[src/rtl/ps2_tx_if.sv]
// ps2_tx_if: command handshake and open-drain pad signals for the PS/2 host transmitter
interface ps2_tx_if;
    logic       tx_start;
    logic [7:0] tx_data;
    logic       ps2c;
    logic       ps2d;
    logic       ps2c_oe;
    logic       ps2d_oe;
    logic       tx_busy;
    logic       tx_done_tick;
    logic       tx_err;
    modport master (
        output tx_start, tx_data, ps2c, ps2d,
        input  ps2c_oe, ps2d_oe, tx_busy, tx_done_tick, tx_err
    );
    modport slave (
        input  tx_start, tx_data, ps2c, ps2d,
        output ps2c_oe, ps2d_oe, tx_busy, tx_done_tick, tx_err
    );
endinterface

[src/rtl/ps2_tx.sv]
// ps2_tx: host-to-device PS/2 command transmitter (inhibit, request-to-send, 11-bit shift, ack check)
module ps2_tx #(
    parameter int INHIBIT_CYCLES = 5000,
    parameter int TIMEOUT_CYCLES = 1_000_000
) (
    input  logic     clk,
    input  logic     reset_n,
    ps2_tx_if.slave  bus
);
    localparam int MAXC = INHIBIT_CYCLES > TIMEOUT_CYCLES ? INHIBIT_CYCLES : TIMEOUT_CYCLES;
    localparam int CW = $clog2(MAXC + 1);
    typedef enum logic [2:0] {IDLE, INHIBIT, REQ, SEND, ACK, WAIT_IDLE} state_t;
    state_t        state_q, state_d;
    logic [1:0]    c_sync_q, d_sync_q;
    logic [7:0]    filt_q;
    logic          clk_f_q, clk_f_d;
    logic [10:0]   frame_q, frame_d;
    logic [3:0]    n_q, n_d;
    logic [CW-1:0] cnt_q, cnt_d;
    logic          ack_err_q, ack_err_d;
    logic          done_q, done_d;
    logic          err_q, err_d;
    logic          sd, fall, start, timeout, idle_lines;
    assign sd         = d_sync_q[1];
    assign clk_f_d    = &filt_q ? 1'b1 : ~|filt_q ? 1'b0 : clk_f_q;
    assign fall       = clk_f_q & ~clk_f_d;
    assign start      = state_q == IDLE && bus.tx_start && !done_q;
    assign idle_lines = clk_f_q && sd;
    assign timeout    = (state_q == REQ || state_q == SEND || state_q == ACK || state_q == WAIT_IDLE)
                        && cnt_q == CW'(TIMEOUT_CYCLES - 1);
    always_ff @(posedge clk or negedge reset_n) begin
        if (!reset_n) begin
            state_q   <= IDLE;
            c_sync_q  <= 2'b11;
            d_sync_q  <= 2'b11;
            filt_q    <= 8'hff;
            clk_f_q   <= 1'b1;
            frame_q   <= '1;
            n_q       <= '0;
            cnt_q     <= '0;
            ack_err_q <= 1'b1;
            done_q    <= 1'b0;
            err_q     <= 1'b0;
        end else begin
            state_q   <= state_d;
            c_sync_q  <= {c_sync_q[0], bus.ps2c};
            d_sync_q  <= {d_sync_q[0], bus.ps2d};
            filt_q    <= {filt_q[6:0], c_sync_q[1]};
            clk_f_q   <= clk_f_d;
            frame_q   <= frame_d;
            n_q       <= n_d;
            cnt_q     <= cnt_d;
            ack_err_q <= ack_err_d;
            done_q    <= done_d;
            err_q     <= err_d;
        end
    end
    always_comb begin
        state_d = state_q;
        if (timeout) state_d = IDLE;
        else case (state_q)
            IDLE:      if (start) state_d = INHIBIT;
            INHIBIT:   if (cnt_q == CW'(INHIBIT_CYCLES - 1)) state_d = REQ;
            REQ:       state_d = SEND;
            SEND:      if (n_q == 4'd10) state_d = ACK;
            ACK:       if (fall) state_d = WAIT_IDLE;
            WAIT_IDLE: if (idle_lines) state_d = IDLE;
            default:   state_d = IDLE;
        endcase
    end
    // Frame carries the start bit in bit 0 so SEND can drive it before the first device edge
    always_comb begin
        frame_d   = frame_q;
        n_d       = n_q;
        ack_err_d = ack_err_q;
        cnt_d     = state_q == IDLE ? cnt_q : cnt_q + CW'(1);
        done_d    = timeout || (state_q == WAIT_IDLE && idle_lines);
        err_d     = timeout ? 1'b1 : done_d ? ack_err_q : err_q;
        if (start) begin
            frame_d   = {1'b1, ~^bus.tx_data, bus.tx_data, 1'b0};
            n_d       = '0;
            cnt_d     = '0;
            ack_err_d = 1'b1;
        end
        if (state_q == INHIBIT && state_d == REQ) cnt_d = '0;
        if (state_q == SEND && fall) begin
            frame_d = {1'b1, frame_q[10:1]};
            n_d     = n_q + 4'd1;
        end
        if (state_q == ACK && fall) ack_err_d = sd;
    end
    always_comb begin
        bus.ps2c_oe      = state_q == INHIBIT || state_q == REQ;
        bus.ps2d_oe      = state_q == REQ || (state_q == SEND && !frame_q[0]);
        bus.tx_busy      = state_q != IDLE || done_q;
        bus.tx_done_tick = done_q;
        bus.tx_err       = err_q;
    end
endmodule

[src/flat_wrapper.sv]
// flat-port wrapper written by rule: the top's interface ports become plain ports
module ps2_tx_flat 
#(
    parameter int INHIBIT_CYCLES = 5000,
    parameter int TIMEOUT_CYCLES = 1_000_000
)
  (clk, reset_n, bus_tx_start, bus_tx_data, bus_ps2c, bus_ps2d, bus_ps2c_oe, bus_ps2d_oe, bus_tx_busy, bus_tx_done_tick, bus_tx_err);
  ps2_tx_if bus_i ();
  input  logic clk;
  input  logic reset_n;
  input wire logic [$bits(bus_i.tx_start)-1:0] bus_tx_start;
  input wire logic [$bits(bus_i.tx_data)-1:0] bus_tx_data;
  input wire logic [$bits(bus_i.ps2c)-1:0] bus_ps2c;
  input wire logic [$bits(bus_i.ps2d)-1:0] bus_ps2d;
  output wire logic [$bits(bus_i.ps2c_oe)-1:0] bus_ps2c_oe;
  output wire logic [$bits(bus_i.ps2d_oe)-1:0] bus_ps2d_oe;
  output wire logic [$bits(bus_i.tx_busy)-1:0] bus_tx_busy;
  output wire logic [$bits(bus_i.tx_done_tick)-1:0] bus_tx_done_tick;
  output wire logic [$bits(bus_i.tx_err)-1:0] bus_tx_err;
  assign bus_i.tx_start = bus_tx_start;
  assign bus_i.tx_data = bus_tx_data;
  assign bus_i.ps2c = bus_ps2c;
  assign bus_i.ps2d = bus_ps2d;
  assign bus_ps2c_oe = bus_i.ps2c_oe;
  assign bus_ps2d_oe = bus_i.ps2d_oe;
  assign bus_tx_busy = bus_i.tx_busy;
  assign bus_tx_done_tick = bus_i.tx_done_tick;
  assign bus_tx_err = bus_i.tx_err;
  ps2_tx #(.INHIBIT_CYCLES(INHIBIT_CYCLES), .TIMEOUT_CYCLES(TIMEOUT_CYCLES)) u_core (.clk(clk), .reset_n(reset_n), .bus(bus_i));
endmodule
[config.mk]
export PLATFORM = ihp-sg13g2
export DESIGN_NAME = ps2_tx_flat
export DESIGN_NICKNAME = d
export VERILOG_FILES = /design/src/rtl/ps2_tx_if.sv /design/src/rtl/ps2_tx.sv /design/src/flat_wrapper.sv
export SDC_FILE = /design/constraint.sdc
export NUM_CORES = 1
export LEC_CHECK = 0
export BUFFER_PORTS_ARGS = -buffer_cell sg13g2_buf_2
export CORE_ASPECT_RATIO = 0.5
export CORE_MARGIN = 22
export CORE_UTILIZATION = 30
export CTS_CLUSTER_DIAMETER = 150
export DETAILED_ROUTE_END_ITERATION = 7
export GPL_TIMING_DRIVEN = 0
export SLEW_MARGIN = 40
export SYNTH_ARGS = -nofsm -noshare
export SYNTH_HDL_FRONTEND = slang
export SYNTH_SLANG_ARGS = --single-unit
export TNS_END_PERCENT = 10
[constraint.sdc]
create_clock -name clk -period 1.3 [get_ports clk]
set_clock_uncertainty 0.15 [all_clocks]
set_input_delay 0.26 -clock clk [delete_from_list [all_inputs] [get_ports clk]]
set_output_delay 0.26 -clock clk [all_outputs]
set_load 0.05 [all_outputs]
==> results by group, run 1 <==
Clock tree
  • Reg clk slew, reported paths: 30 ps
  • Total CTS buffers: 9
  • Clk sink count: 53
  • Max Root-Sink Buffers: 2
  • Hold-fix buffers, CTS: 0
  • Clock Latency Late Sink: roughly 170 ps
  • H-tree levels: 3
  • CTS tree: done
  • CTS Root Buffer Type: buf_8

Drt
  • Metal4 Routed Length: approximately 120 µm
  • Drc violations: 0
  • Drt initial violations: 85
  • Metal3 Wirelength: 3342 µm
  • Routed wire length: around 7900 µm
  • Final antenna-violating net count: 0
  • Drt pass-1 iters: 4
  • Via count: 2003
  • Detailed-route vias per instance: 6.107
  • Routed Metal2 length: roughly 4400 µm
  • Routed length per instance: roughly 24 µm

Synthesis
  • Syn Nets: roughly 270
  • Sequential fraction of the synthesis area: around 56%
  • Post-synth cell types: 29
  • #FFs+latches synth: 53
  • Avg Synthesized Cell Area: approximately 18 µm²
  • Ys Warns: 1
  • Main synth FF type: dfrbpq_1
  • Mapped Cells: between 200 and 300
  • Synth Cell Area: 4665 µm²

Power
  • Clock network fraction of total power: 28.7%
  • Leak pwr: around 640 nW
  • Sw Ratio: 13.76%
  • Logic pwr share: between 2 and 2.5%
  • Psw: about 0.43 mW
  • P_int: ~2.7 mW
  • Tot Pwr: around 3.1 mW
  • Seq pwr share: between 60% and 70%
  • Worst vdd ir: 0.006047 V
  • Cell area power density: 561.9 nW/µm²

Worst setup path
  • Worst Path Max Fanout: 4
  • Setup CP Type: register to primary output
  • Crit end category: primary output
  • Reg-to-reg slack, setup: -10 ps
  • Reg2reg path depth: 7
  • Worst reg2reg startpoint: u_core.state_q[2]
  • Critical Path RT: ~890 ps
  • Startpoint Class: register
  • Reg2reg end: u_core.n_q[3]
  • Arr. time, crit path: just over 900 ps

Floorplan
  • Tap Cells: 0
  • Starting density of the core: a little under a third
  • Die Width: about 220 µm
  • Die height: 132.2 µm
  • Core area: approximately 15000 µm²
  • Rows: 23
  • Die area: slightly below 30000 µm²
  • IO Count: 18

Cells and area
  • Nets@finish: 340
  • Cell area after layout: approximately 5500 µm²
  • Most common cell after layout, fill and taps aside: dfrbpq_1
  • Share of cells above drive strength 1: between 20% and 30%
  • Ant diodes: 0
  • Area grow syn2layout: 18.83%
  • Most frequent cells in the layout: dfrbpq_1 (44), buf_1 (30), o21ai_1 (26)

STA
  • Unrepaired setup endpoints after global routing: true
  • Final Critical Period: between 1000 and 1500 ps
  • Max-slew violations: 0
  • Max-fanout violation count: 0
  • Slew @ Worst Pin: between 200 and 250 ps
  • Fmax: 757.7 MHz
  • Finish-stage setup viols: 2
  • Worst rel slew slack: between 90% and 100%
  • Final worst slack: -19.81 ps
  • Final hold violation count: 0
  • Final period utilization: 101.5%

Global routing
  • Global-route wire length before repair: roughly 12000 µm
  • Vias in the first global route: approximately 2000
  • Largest net degree at the start of global routing: 9
  • Total GRT Usage: about 3.7%
  • Grt total ovfl: 0
  • Initial antenna violation count: 0

Placed design
  • Placed cell area: around 4900 µm²
  • Hpwl dp: ~5600 µm
  • Port bufs: 17
  • Placer Congestion: 0.4630

Job
  • Max-cap violations: 0

Min path
  • Hold Crit Depth: 2
  • Hold Startpoint: bus_ps2c
  • Hold Path Sink: u_core.c_sync_q[0]
  • Class of the worst hold path: input pin to register

Status
  • Status: complete, but fails checks
  • Failing checks: negative setup slack
## worst max-delay path by stage
stage                                 start                end  slack [ps]  depth (start not counted)
after floorplan           u_core.state_q[0]        bus_tx_busy           1                          4
after global placement      u_core.cnt_q[0]   u_core.cnt_q[19]        -180                          5
after detailed placement  u_core.state_q[0]  u_core.frame_q[7]        -330                          8
after CTS                 u_core.state_q[2]        bus_tx_busy         -30                          6
after global routing      u_core.state_q[2]      u_core.n_q[3]        -100                          7
final                     u_core.state_q[0]        bus_tx_busy         -20                          6
## power by group through the flow
stage / logic, mW / registers [mW] / clock network (mW)
floorplan: 0.0259 / 2.16 / 0
global route: 0.0805 / 2.15 / 0.964
CTS: 0.0730 / 2.14 / 0.921
finish: 0.0724 / 2.15 / 0.895
detailed placement: 0.0719 / 2.16 / 0
global placement: 0.0643 / 2.16 / 0
## critical path, cell delays in order, from the launching register on
cell and delay (ps):
dfrbpq_2 190, buf_8 80, nor3_2 110, buf_2 110, buf_8 70, nand2b_1 80, buf_8 110
## timing repair
| action | in CTS | in global routing |
|---|---|---|
| gates resized for setup | 30 | 20 |
| pin swaps | 10 | 12 |
| setup buffers | 15 | 9 |
| setup endpoints to repair | 42 | 38 |
## cell families (layout without fill, tap and decap cells)
| kind of cell | Yosys count | in the layout | share of synthesized area (%) |
|---|---|---|---|
| XOR/XNOR | 15 | 15 | 4.668 |
| buffers and inverters | 22 | 89 | 3.073 |
| AO/OA/AOI/OAI | 55 | 55 | 11.36 |
| AND/OR/NAND/NOR | 107 | 107 | 21.70 |
| multiplexers | 9 | 9 | 3.540 |
| flip-flops | 53 | 53 | 55.66 |
## cells in the mapped netlist (all sizes together) (5+ instances only)
library cell / instances / area share, %
dfrbpq: 53 / 56
nor2: 26 / 4.0
o21ai: 26 / 5.1
a21oi: 19 / 3.7
nand3: 17 / 3.3
inv: 14 / 1.6
nand2: 11 / 1.7
nor3: 10 / 2.4
mux2: 9 / 3.5
xnor2: 9 / 2.8
buf: 8 / 1.4
nor4: 8 / 2.1
a21o: 7 / 1.9
nand2b: 7 / 1.4
nand4: 7 / 1.6
xor2: 6 / 1.9
and2: 5 / 0.97
## metal layers
metal   GRT usage, %  part of all wire (%)
Metal2         8.980                    56
Metal3         6.053                    42
Metal4             0                   1.5
Metal5             0                     0
## per-stage QoR
stage	hold slack [ps]	utilization, %	instances	setup WS, ps	TNS [ps]
5_1_grt	26.20	36.19	328	-98.98	-1070
6_report	42.21	36.19	328	-19.81	-34.52
4_1_cts	30.36	35.22	320	-29.31	-29.31
3_5_place_dp	36.14	32.32	296	-326.3	-7148
3_3_place_gp	35.05	31.47	278	-184.1	-2405
2_1_floorplan	33.58	-	261	1.131	0
## sequential cells by signal, summed over array words and instances, names as in the netlist
name,cells
u_core.c_sync_q,2
u_core.bus.tx_err,1
u_core.cnt_q,20
u_core.n_q,4
u_core.state_q,3
u_core.ack_err_q,1
u_core.bus.tx_done_tick,1
u_core.d_sync_q,2
u_core.clk_f_q,1
u_core.frame_q,10
u_core.filt_q,8
## area by class of cell
type	count	area, µm²
Fill cell	966	9772
Sequential cell	53	2613
Multi-Input combinational cell	186	1985
Inverter	14	76.20
Buffer	4	36.29
Clock buffer	9	212.3
Clock inverter	3	16.33
Timing Repair Buffer	59	604.2
No activity file was read; power rests on OpenSTA's default activity.
==> inputs of run 2 (changes only) <==
--- a/config.mk
+++ b/config.mk
@@ -8,10 +8,13 @@
 export BUFFER_PORTS_ARGS = -buffer_cell sg13g2_buf_2
 export CORE_ASPECT_RATIO = 0.5
 export CORE_MARGIN = 22
-export CORE_UTILIZATION = 30
+export CORE_UTILIZATION = 50
 export CTS_CLUSTER_DIAMETER = 150
 export DETAILED_ROUTE_END_ITERATION = 7
 export GPL_TIMING_DRIVEN = 0
+export HOLD_SLACK_MARGIN = 0.15
+export MAX_ROUTING_LAYER = Metal4
+export PLACE_DENSITY = 0.73
 export SLEW_MARGIN = 40
 export SYNTH_ARGS = -nofsm -noshare
 export SYNTH_HDL_FRONTEND = slang
==> run 2 against run 1 <==
Compared with the run above: the flow still finishes with violations (negative setup slack); clock power down 32%; critical path depth down 1; worst setup slack worse by 20 ps; register-to-register slack about the same; sequential share of layout area down 2.6 points; global-route usage up 4.2 points; via count up 10%; die area down 30%; largest cell class unchanged.
==> results by group, run 2 (synthesis results as in run 1) <==
STA
  • Final worst slack: -39.44 ps (was -19.81 ps)
  • Max-slew violations: 0 (unchanged)
  • Final period utilization: 103.0% (was 101.5%)
  • Worst Hold Slack: 149.3 ps (was 42.21 ps)
  • Final Critical Period: 1339 ps (was 1320 ps)
  • Fmax: 746.6 MHz (was 757.7 MHz)
  • Final hold violation count: 0 (unchanged)
  • Setup TNS: -64.74 ps (was -34.52 ps)
  • Finish-stage setup viols: 7 (was 2)
  • Max-fanout violation count: 0 (unchanged)
  • Slew @ Worst Pin: 243.7 ps (was 245.7 ps)
  • Worst rel slew slack: 90.28% (was 90.20%)
  • Unrepaired setup endpoints after global routing: true (unchanged)

Cells and area
  • Area grow syn2layout: 26.02% (was 18.83%)
  • Most frequent cells in the layout: dfrbpq_1 (41), buf_1 (34), o21ai_1 (26) (was dfrbpq_1 (44), buf_1 (30), o21ai_1 (26))
  • Reg with most FFs: u_core.cnt_q (unchanged)
  • Ant diodes: 0 (unchanged)
  • Share of cells above drive strength 1: 20.90% (was 20.73%)
  • Most common cell after layout, fill and taps aside: dfrbpq_1 (unchanged)
  • Cell area after layout: 5879 µm² (was 5543 µm²)
  • Top flop regs: u_core.cnt_q (20), u_core.frame_q (10), u_core.filt_q (8) (unchanged)
  • Max reg flops: 20 (unchanged)
  • Nets@finish: 366 (was 340)

Clock tree
  • Reg clk slew, reported paths: 50 ps (was 30 ps)
  • Clock Latency Late Sink: 230 ps (was 170 ps)
  • H-tree levels: 3 (unchanged)
  • CTS tree: done (unchanged)
  • Total CTS buffers: 9 (unchanged)
  • CTS Root Buffer Type: buf_4 (was buf_8)
  • Max Root-Sink Buffers: 2 (unchanged)
  • Clk sink count: 53 (unchanged)

Drt
  • Routed wire length: 8386 µm (was 7877 µm)
  • Routed length per instance: 23.69 µm (was 24.02 µm)
  • Via count: 2203 (was 2003)
  • Drt initial violations: 124 (was 85)
  • Detailed-route vias per instance: 6.223 (was 6.107)
  • Final antenna-violating net count: 0 (unchanged)
  • Drt pass-1 iters: 4 (unchanged)
  • Drc violations: 0 (unchanged)

Floorplan
  • Tap Cells: 0 (unchanged)
  • Rows: 17 (was 23)
  • Die Width: 180.6 µm (was 220.4 µm)
  • Core area: 8760 µm² (was 15320 µm²)
  • Die height: 112.3 µm (was 132.2 µm)
  • IO Count: 18 (unchanged)
  • Die area: 20280 µm² (was 29120 µm²)
  • Starting density of the core: 53.25% (was 30.46%)

Global routing
  • Largest net degree at the start of global routing: 9 (unchanged)
  • Initial antenna violation count: 0 (unchanged)
  • Total GRT Usage: 7.921% (was 3.675%)
  • Grt total ovfl: 0 (unchanged)
  • Global-route wire length before repair: 13390 µm (was 12380 µm)
  • Vias in the first global route: 2117 (was 2032)

Worst setup path
  • Worst Path Max Fanout: 4 (unchanged)
  • Setup CP Type: register to primary output (unchanged)
  • Highest cell delay on the worst timing path: 200 ps (was 190 ps)
  • Startpoint Class: register (unchanged)
  • Crit end category: primary output (unchanged)
  • Crit-path slowest cell: dfrbpq_2 (unchanged)
  • Arr. time, crit path: 930 ps (was 910 ps)
  • Worst-path cell chain: buf_8, nor3_2, buf_2, nand2b_1, buf_8 (was buf_8, nor3_2, buf_2, buf_8, nand2b_1, buf_8)
  • Critical Path RT: 890 ps (about the same)
  • CP dominant cell by count: buf_8 (unchanged)

Placed design
  • Placer Congestion: 0.5975 (was 0.4630)
  • Port bufs: 17 (unchanged)
  • Hpwl dp: 5692 µm (was 5598 µm)
  • Placed cell area: 4942 µm² (was 4950 µm²)

Min path
  • Class of the worst hold path: register to register (was input pin to register)

Status
  • Failing checks: negative setup slack (unchanged)
  • Status: complete, but fails checks (unchanged)

Power
  • Cell area power density: 486.3 nW/µm² (was 561.9 nW/µm²)
  • Worst vdd ir: 0.005627 V (was 0.006047 V)
  • Leak pwr: 225.9 nW (was 643.2 nW)

Job
  • Max-cap violations: 0 (unchanged)
run 2: changes by cell type in the layout (fill, tap and decap cells not counted), moves of 3 or more:
cell and delta:
buf_1 +4, buf_4 +8, buf_8 -7, dfrbpq_1 -3
dfrbpq_2 +3, dlygate4sd3_1 +20
run 2: metrics by stage:
step / power [mW] / cells / utilization [%] / worst slack, ps
6_report: 2.859 / 354 / 67.11 / -39.44
5_1_grt: 2.939 / 354 / 67.11 / -106.0
4_1_cts: 2.868 / 338 / 64.64 / -87.52
3_5_place_dp: 2.233 / 295 / 56.42 / -352.0
3_3_place_gp: 2.224 / 278 / 55.01 / -112.2
2_1_floorplan: 2.185 / 261 / - / 1.131
run 2: critical path: cells and delay by family (launching register included):
| kind | cells | cell delay (ps) |
|---|---|---|
| buf+inv | 3 | 300 |
| flops | 1 | 200 |
| simple gates | 2 | 190 |
run 2: layout make-up:
cell class,count,area (µm²)
Fill cell,396,2881
Inverter,14,76.20
Clock inverter,3,16.33
Clock buffer,9,130.6
Sequential cell,53,2618
Buffer,5,43.55
Multi-Input combinational cell,186,1999
Timing Repair Buffer,84,994.3
run 2: final timing paths:
path                                    start           endpoint  slack (ps)  cells past startpoint
min in group asynchronous             reset_n   u_core.cnt_q[15]         230                      2
hold / removal             u_core.d_sync_q[1]   u_core.ack_err_q         150                      2
hold reg to reg            u_core.d_sync_q[1]   u_core.ack_err_q         150                      2
setup reg to reg            u_core.state_q[2]  u_core.frame_q[3]         -10                      6
max in group asynchronous             reset_n   u_core.filt_q[4]         220                      4
setup / recovery            u_core.state_q[0]        bus_tx_busy         -40                      5
run 2: routing by layer:
metal	track usage [%]	wire length, µm	share of wire (%)
Metal2	15.46	4759	57
Metal3	8.182	3394	40
Metal4	0.02291	232	2.8
Metal5	-	0	0
run 2: timing repair:
item | CTS | global route
setup buffers | 14 | 17
setup endpoints to repair | 42 | 37
pin swaps | 9 | 15
hold buffers | 20 | 0
hold endpoints to repair | 20 | 0
resized for setup | 34 | 22
run 2: power breakdown:
group | switching (mW) | internal, mW
registers | 0.00733 | 2.13
logic | 0.0497 | 0.0621
clock network | 0.345 | 0.262
==> inputs of run 3 (changes only) <==
--- a/config.mk
+++ b/config.mk
@@ -7,7 +7,7 @@
 export LEC_CHECK = 0
 export BUFFER_PORTS_ARGS = -buffer_cell sg13g2_buf_2
 export CORE_ASPECT_RATIO = 0.5
-export CORE_MARGIN = 22
+export CORE_MARGIN = 20
 export CORE_UTILIZATION = 50
 export CTS_CLUSTER_DIAMETER = 150
 export DETAILED_ROUTE_END_ITERATION = 7
@@ -15,6 +15,7 @@
 export HOLD_SLACK_MARGIN = 0.15
 export MAX_ROUTING_LAYER = Metal4
 export PLACE_DENSITY = 0.73
+export REMOVE_ABC_BUFFERS = 1
 export SLEW_MARGIN = 40
 export SYNTH_ARGS = -nofsm -noshare
 export SYNTH_HDL_FRONTEND = slang
==> run 3 against run 2 <==
Compared with the run above: the flow now finishes without violations; first-iteration DRC count grew 40%; sequential power is essentially flat; non-clock buffer count grew 4; critical path depth grew 1; die area shrank 5.7%; core utilization grew 1.2 points; routed wire length shrank 0.70%; clock-buffer cell count is the same; largest power group unchanged; highest routed layer unchanged.
==> results by group, run 3 (synthesis results as in run 1) <==
Status
  • Status: completed (was complete, but fails checks)

Job
  • Max-cap violations: 0 (unchanged)

Cells and area
  • Share of cells above drive strength 1: 22.07% (was 20.90%)
  • FF+latch area: 2616 µm² (was 2618 µm²)
  • Top flop regs: u_core.cnt_q (20), u_core.frame_q (10), u_core.filt_q (8) (unchanged)
  • Most common cell after layout, fill and taps aside: dfrbpq_1 (unchanged)
  • Cell area after layout: 5988 µm² (was 5879 µm²)
  • Most frequent cells in the layout: dfrbpq_1 (42), buf_1 (36), o21ai_1 (26) (was dfrbpq_1 (41), buf_1 (34), o21ai_1 (26))
  • Max reg flops: 20 (unchanged)
  • Multi-input gate area: 2025 µm² (was 1999 µm²)
  • Number of fill cells in the layout: 386 (was 396)
  • Reg with most FFs: u_core.cnt_q (unchanged)
  • Area grow syn2layout: 28.35% (was 26.02%)
  • Nets@finish: 370 (was 366)
  • Ant diodes: 0 (unchanged)

Power
  • Sw Ratio: 13.67% (was 14.08%)
  • Seq pwr share: 75.2% (was 74.8%)
  • Clock network fraction of total power: 20.9% (was 21.3%)
  • Cell area power density: 475.5 nW/µm² (was 486.3 nW/µm²)
  • Worst vdd ir: 0.003169 V (was 0.005627 V)
  • Psw: 0.3892 mW (was 0.4025 mW)
  • Leak pwr: 222.3 nW (was 225.9 nW)
  • Tot Pwr: 2.847 mW (was 2.859 mW)
  • Logic pwr share: 3.9% (about the same)
  • P_int: 2.458 mW (was 2.456 mW)

Worst setup path
  • Startpoint Class: register (unchanged)
  • Highest cell delay on the worst timing path: 230 ps (was 200 ps)
  • Worst Path Max Fanout: 4 (unchanged)
  • Arr. time, crit path: 1260 ps (was 930 ps)
  • Buf+Inv Stages, Crit Path: 1 (was 3)
  • Critical Path RT: 1260 ps (was 890 ps)
  • Crit-path slowest cell: nor4_2 (was dfrbpq_2)
  • Top delay family on crit path: simple AND/OR/NAND/NOR gates (was buffers and inverters)
  • Crit end category: register (was primary output)
  • Setup CP Type: register to register (was register to primary output)
  • Worst-path cell chain: and3_2, nand4_1, nor4_2, buf_1, nand2b_1, a21oi_1 (was buf_8, nor3_2, buf_2, nand2b_1, buf_8)

Global routing
  • Vias in the first global route: 2105 (was 2117)
  • Initial antenna violation count: 0 (unchanged)
  • Largest net degree at the start of global routing: 9 (unchanged)
  • Total GRT Usage: 7.873% (was 7.921%)
  • Global-route wire length before repair: 12770 µm (was 13390 µm)
  • Grt total ovfl: 0 (unchanged)

Drt
  • Metal3 Wirelength: 3189 µm (was 3394 µm)
  • Final antenna-violating net count: 0 (unchanged)
  • Routed Metal2 length: 4818 µm (was 4759 µm)
  • Via count: 2257 (was 2203)
  • Metal4 Routed Length: 319 µm (was 232 µm)
  • Drt initial violations: 173 (was 124)
  • Detailed-route vias per instance: 6.304 (was 6.223)
  • DR top layer: Metal4 (unchanged)
  • Drc violations: 0 (unchanged)
  • Routed wire length: 8327 µm (was 8386 µm)
  • Routed length per instance: 23.26 µm (was 23.69 µm)
  • Drt pass-1 iters: 4 (unchanged)

Clock tree
  • Reg clk slew, reported paths: 50 ps (about the same)
  • Total CTS buffers: 9 (unchanged)
  • Clock Latency Late Sink: 230 ps (about the same)
  • CTS tree: done (unchanged)
  • Max Root-Sink Buffers: 2 (unchanged)
  • H-tree levels: 3 (unchanged)
  • CTS Root Buffer Type: buf_4 (unchanged)
  • Clk sink count: 53 (unchanged)

STA
  • Fmax: 770.3 MHz (was 746.6 MHz)
  • Max-slew violations: 0 (unchanged)
  • Worst Hold Slack: 154.8 ps (was 149.3 ps)
  • Final Critical Period: 1298 ps (was 1339 ps)
  • Setup TNS: 0 ps (was -64.74 ps)
  • Final worst slack: 1.720 ps (was -39.44 ps)
  • Worst rel slew slack: 89.08% (was 90.28%)
  • Max-fanout violation count: 0 (unchanged)
  • Finish-stage setup viols: 0 (was 7)
  • Slew @ Worst Pin: 273.8 ps (was 243.7 ps)
  • Final period utilization: 99.87% (was 103.0%)
  • Final hold violation count: 0 (unchanged)
  • Unrepaired setup endpoints after global routing: true (unchanged)

Floorplan
  • Die height: 108.3 µm (was 112.3 µm)
  • Die Width: 176.6 µm (was 180.6 µm)
  • IO Count: 18 (unchanged)
  • Tap Cells: 0 (unchanged)
  • Core area: 8760 µm² (unchanged)
  • Starting density of the core: 53.25% (unchanged)
  • Rows: 17 (unchanged)
  • Die area: 19130 µm² (was 20280 µm²)

Placed design
  • Placed cell area: 4897 µm² (was 4942 µm²)
  • Pre-CTS WS: -474.2 ps (was -352.0 ps)
  • Port bufs: 17 (unchanged)
  • Hpwl dp: 5359 µm (was 5692 µm)
  • Placer Congestion: 0.5804 (was 0.5975)

Min path
  • Class of the worst hold path: register to register (unchanged)
-- run 3: changes by cell type in the layout (fill, tap and decap cells not counted), sizes merged --
cell         delta
dlygate4sd3     +1
buf             +3
-- run 3: metrics by stage --
stage	std cells	util, %
finish	358	68.35
global placement	270	54.25
detailed placement	290	55.90
global route	358	68.35
CTS	338	64.40
floorplan	253	-
-- run 3: path summary, 6_finish.rpt --
| kind | to | slack (ps) | cells after the start | start |
|---|---|---|---|---|
| max reg2reg | u_core.state_q[0] | 2 | 6 | u_core.cnt_q[8] |
| min | u_core.ack_err_q | 150 | 2 | u_core.ack_err_q |
| min in group asynchronous | u_core.frame_q[3] | 270 | 2 | reset_n |
| max in group asynchronous | u_core.filt_q[6] | 190 | 4 | reset_n |
| max | u_core.state_q[0] | 2 | 6 | u_core.cnt_q[8] |
| min reg2reg | u_core.ack_err_q | 150 | 2 | u_core.ack_err_q |
-- run 3: power groups by stage --
stage	Clock [mW]	Sequential [mW]	Combinational, mW
final	0.596	2.14	0.112
after global routing	0.663	2.14	0.122
after CTS	0.607	2.13	0.111
after detailed placement	0	2.16	0.0712
after global placement	0	2.16	0.0629
after floorplan	0	2.16	0.0259
-- run 3: timing repair --
| action | CTS | global route |
|---|---|---|
| hold buffers | 21 | 0 |
| pin swaps | 6 | 15 |
| setup buffers | 16 | 20 |
| resized for setup | 30 | 35 |
| setup endpoints to repair | 38 | 37 |
| hold endpoints to repair | 21 | 0 |
-- run 3: layer usage --
layer	track usage (%)	vias up
Metal3	8.286	63
Metal4	0	0
Metal5	-	-
Metal2	15.21	1039
Metal1	-	1155
-- run 3: worst min-delay path, cell delays in order, from the launching register on --
cell and delay [ps]:
dfrbpq_1 180, nand2_1 40, o21ai_1 50
-- run 3: layout make-up --
| class | instances | area share (%) |
|---|---|---|
| flip-flops and latches | 53 | 43.70 |
| multi-input cells | 186 | 33.82 |
| repair buffers | 93 | 18.76 |
| clock buffers | 9 | 2.182 |
| inverters | 14 | 1.273 |
| clock inverters | 3 | 0.2727 |
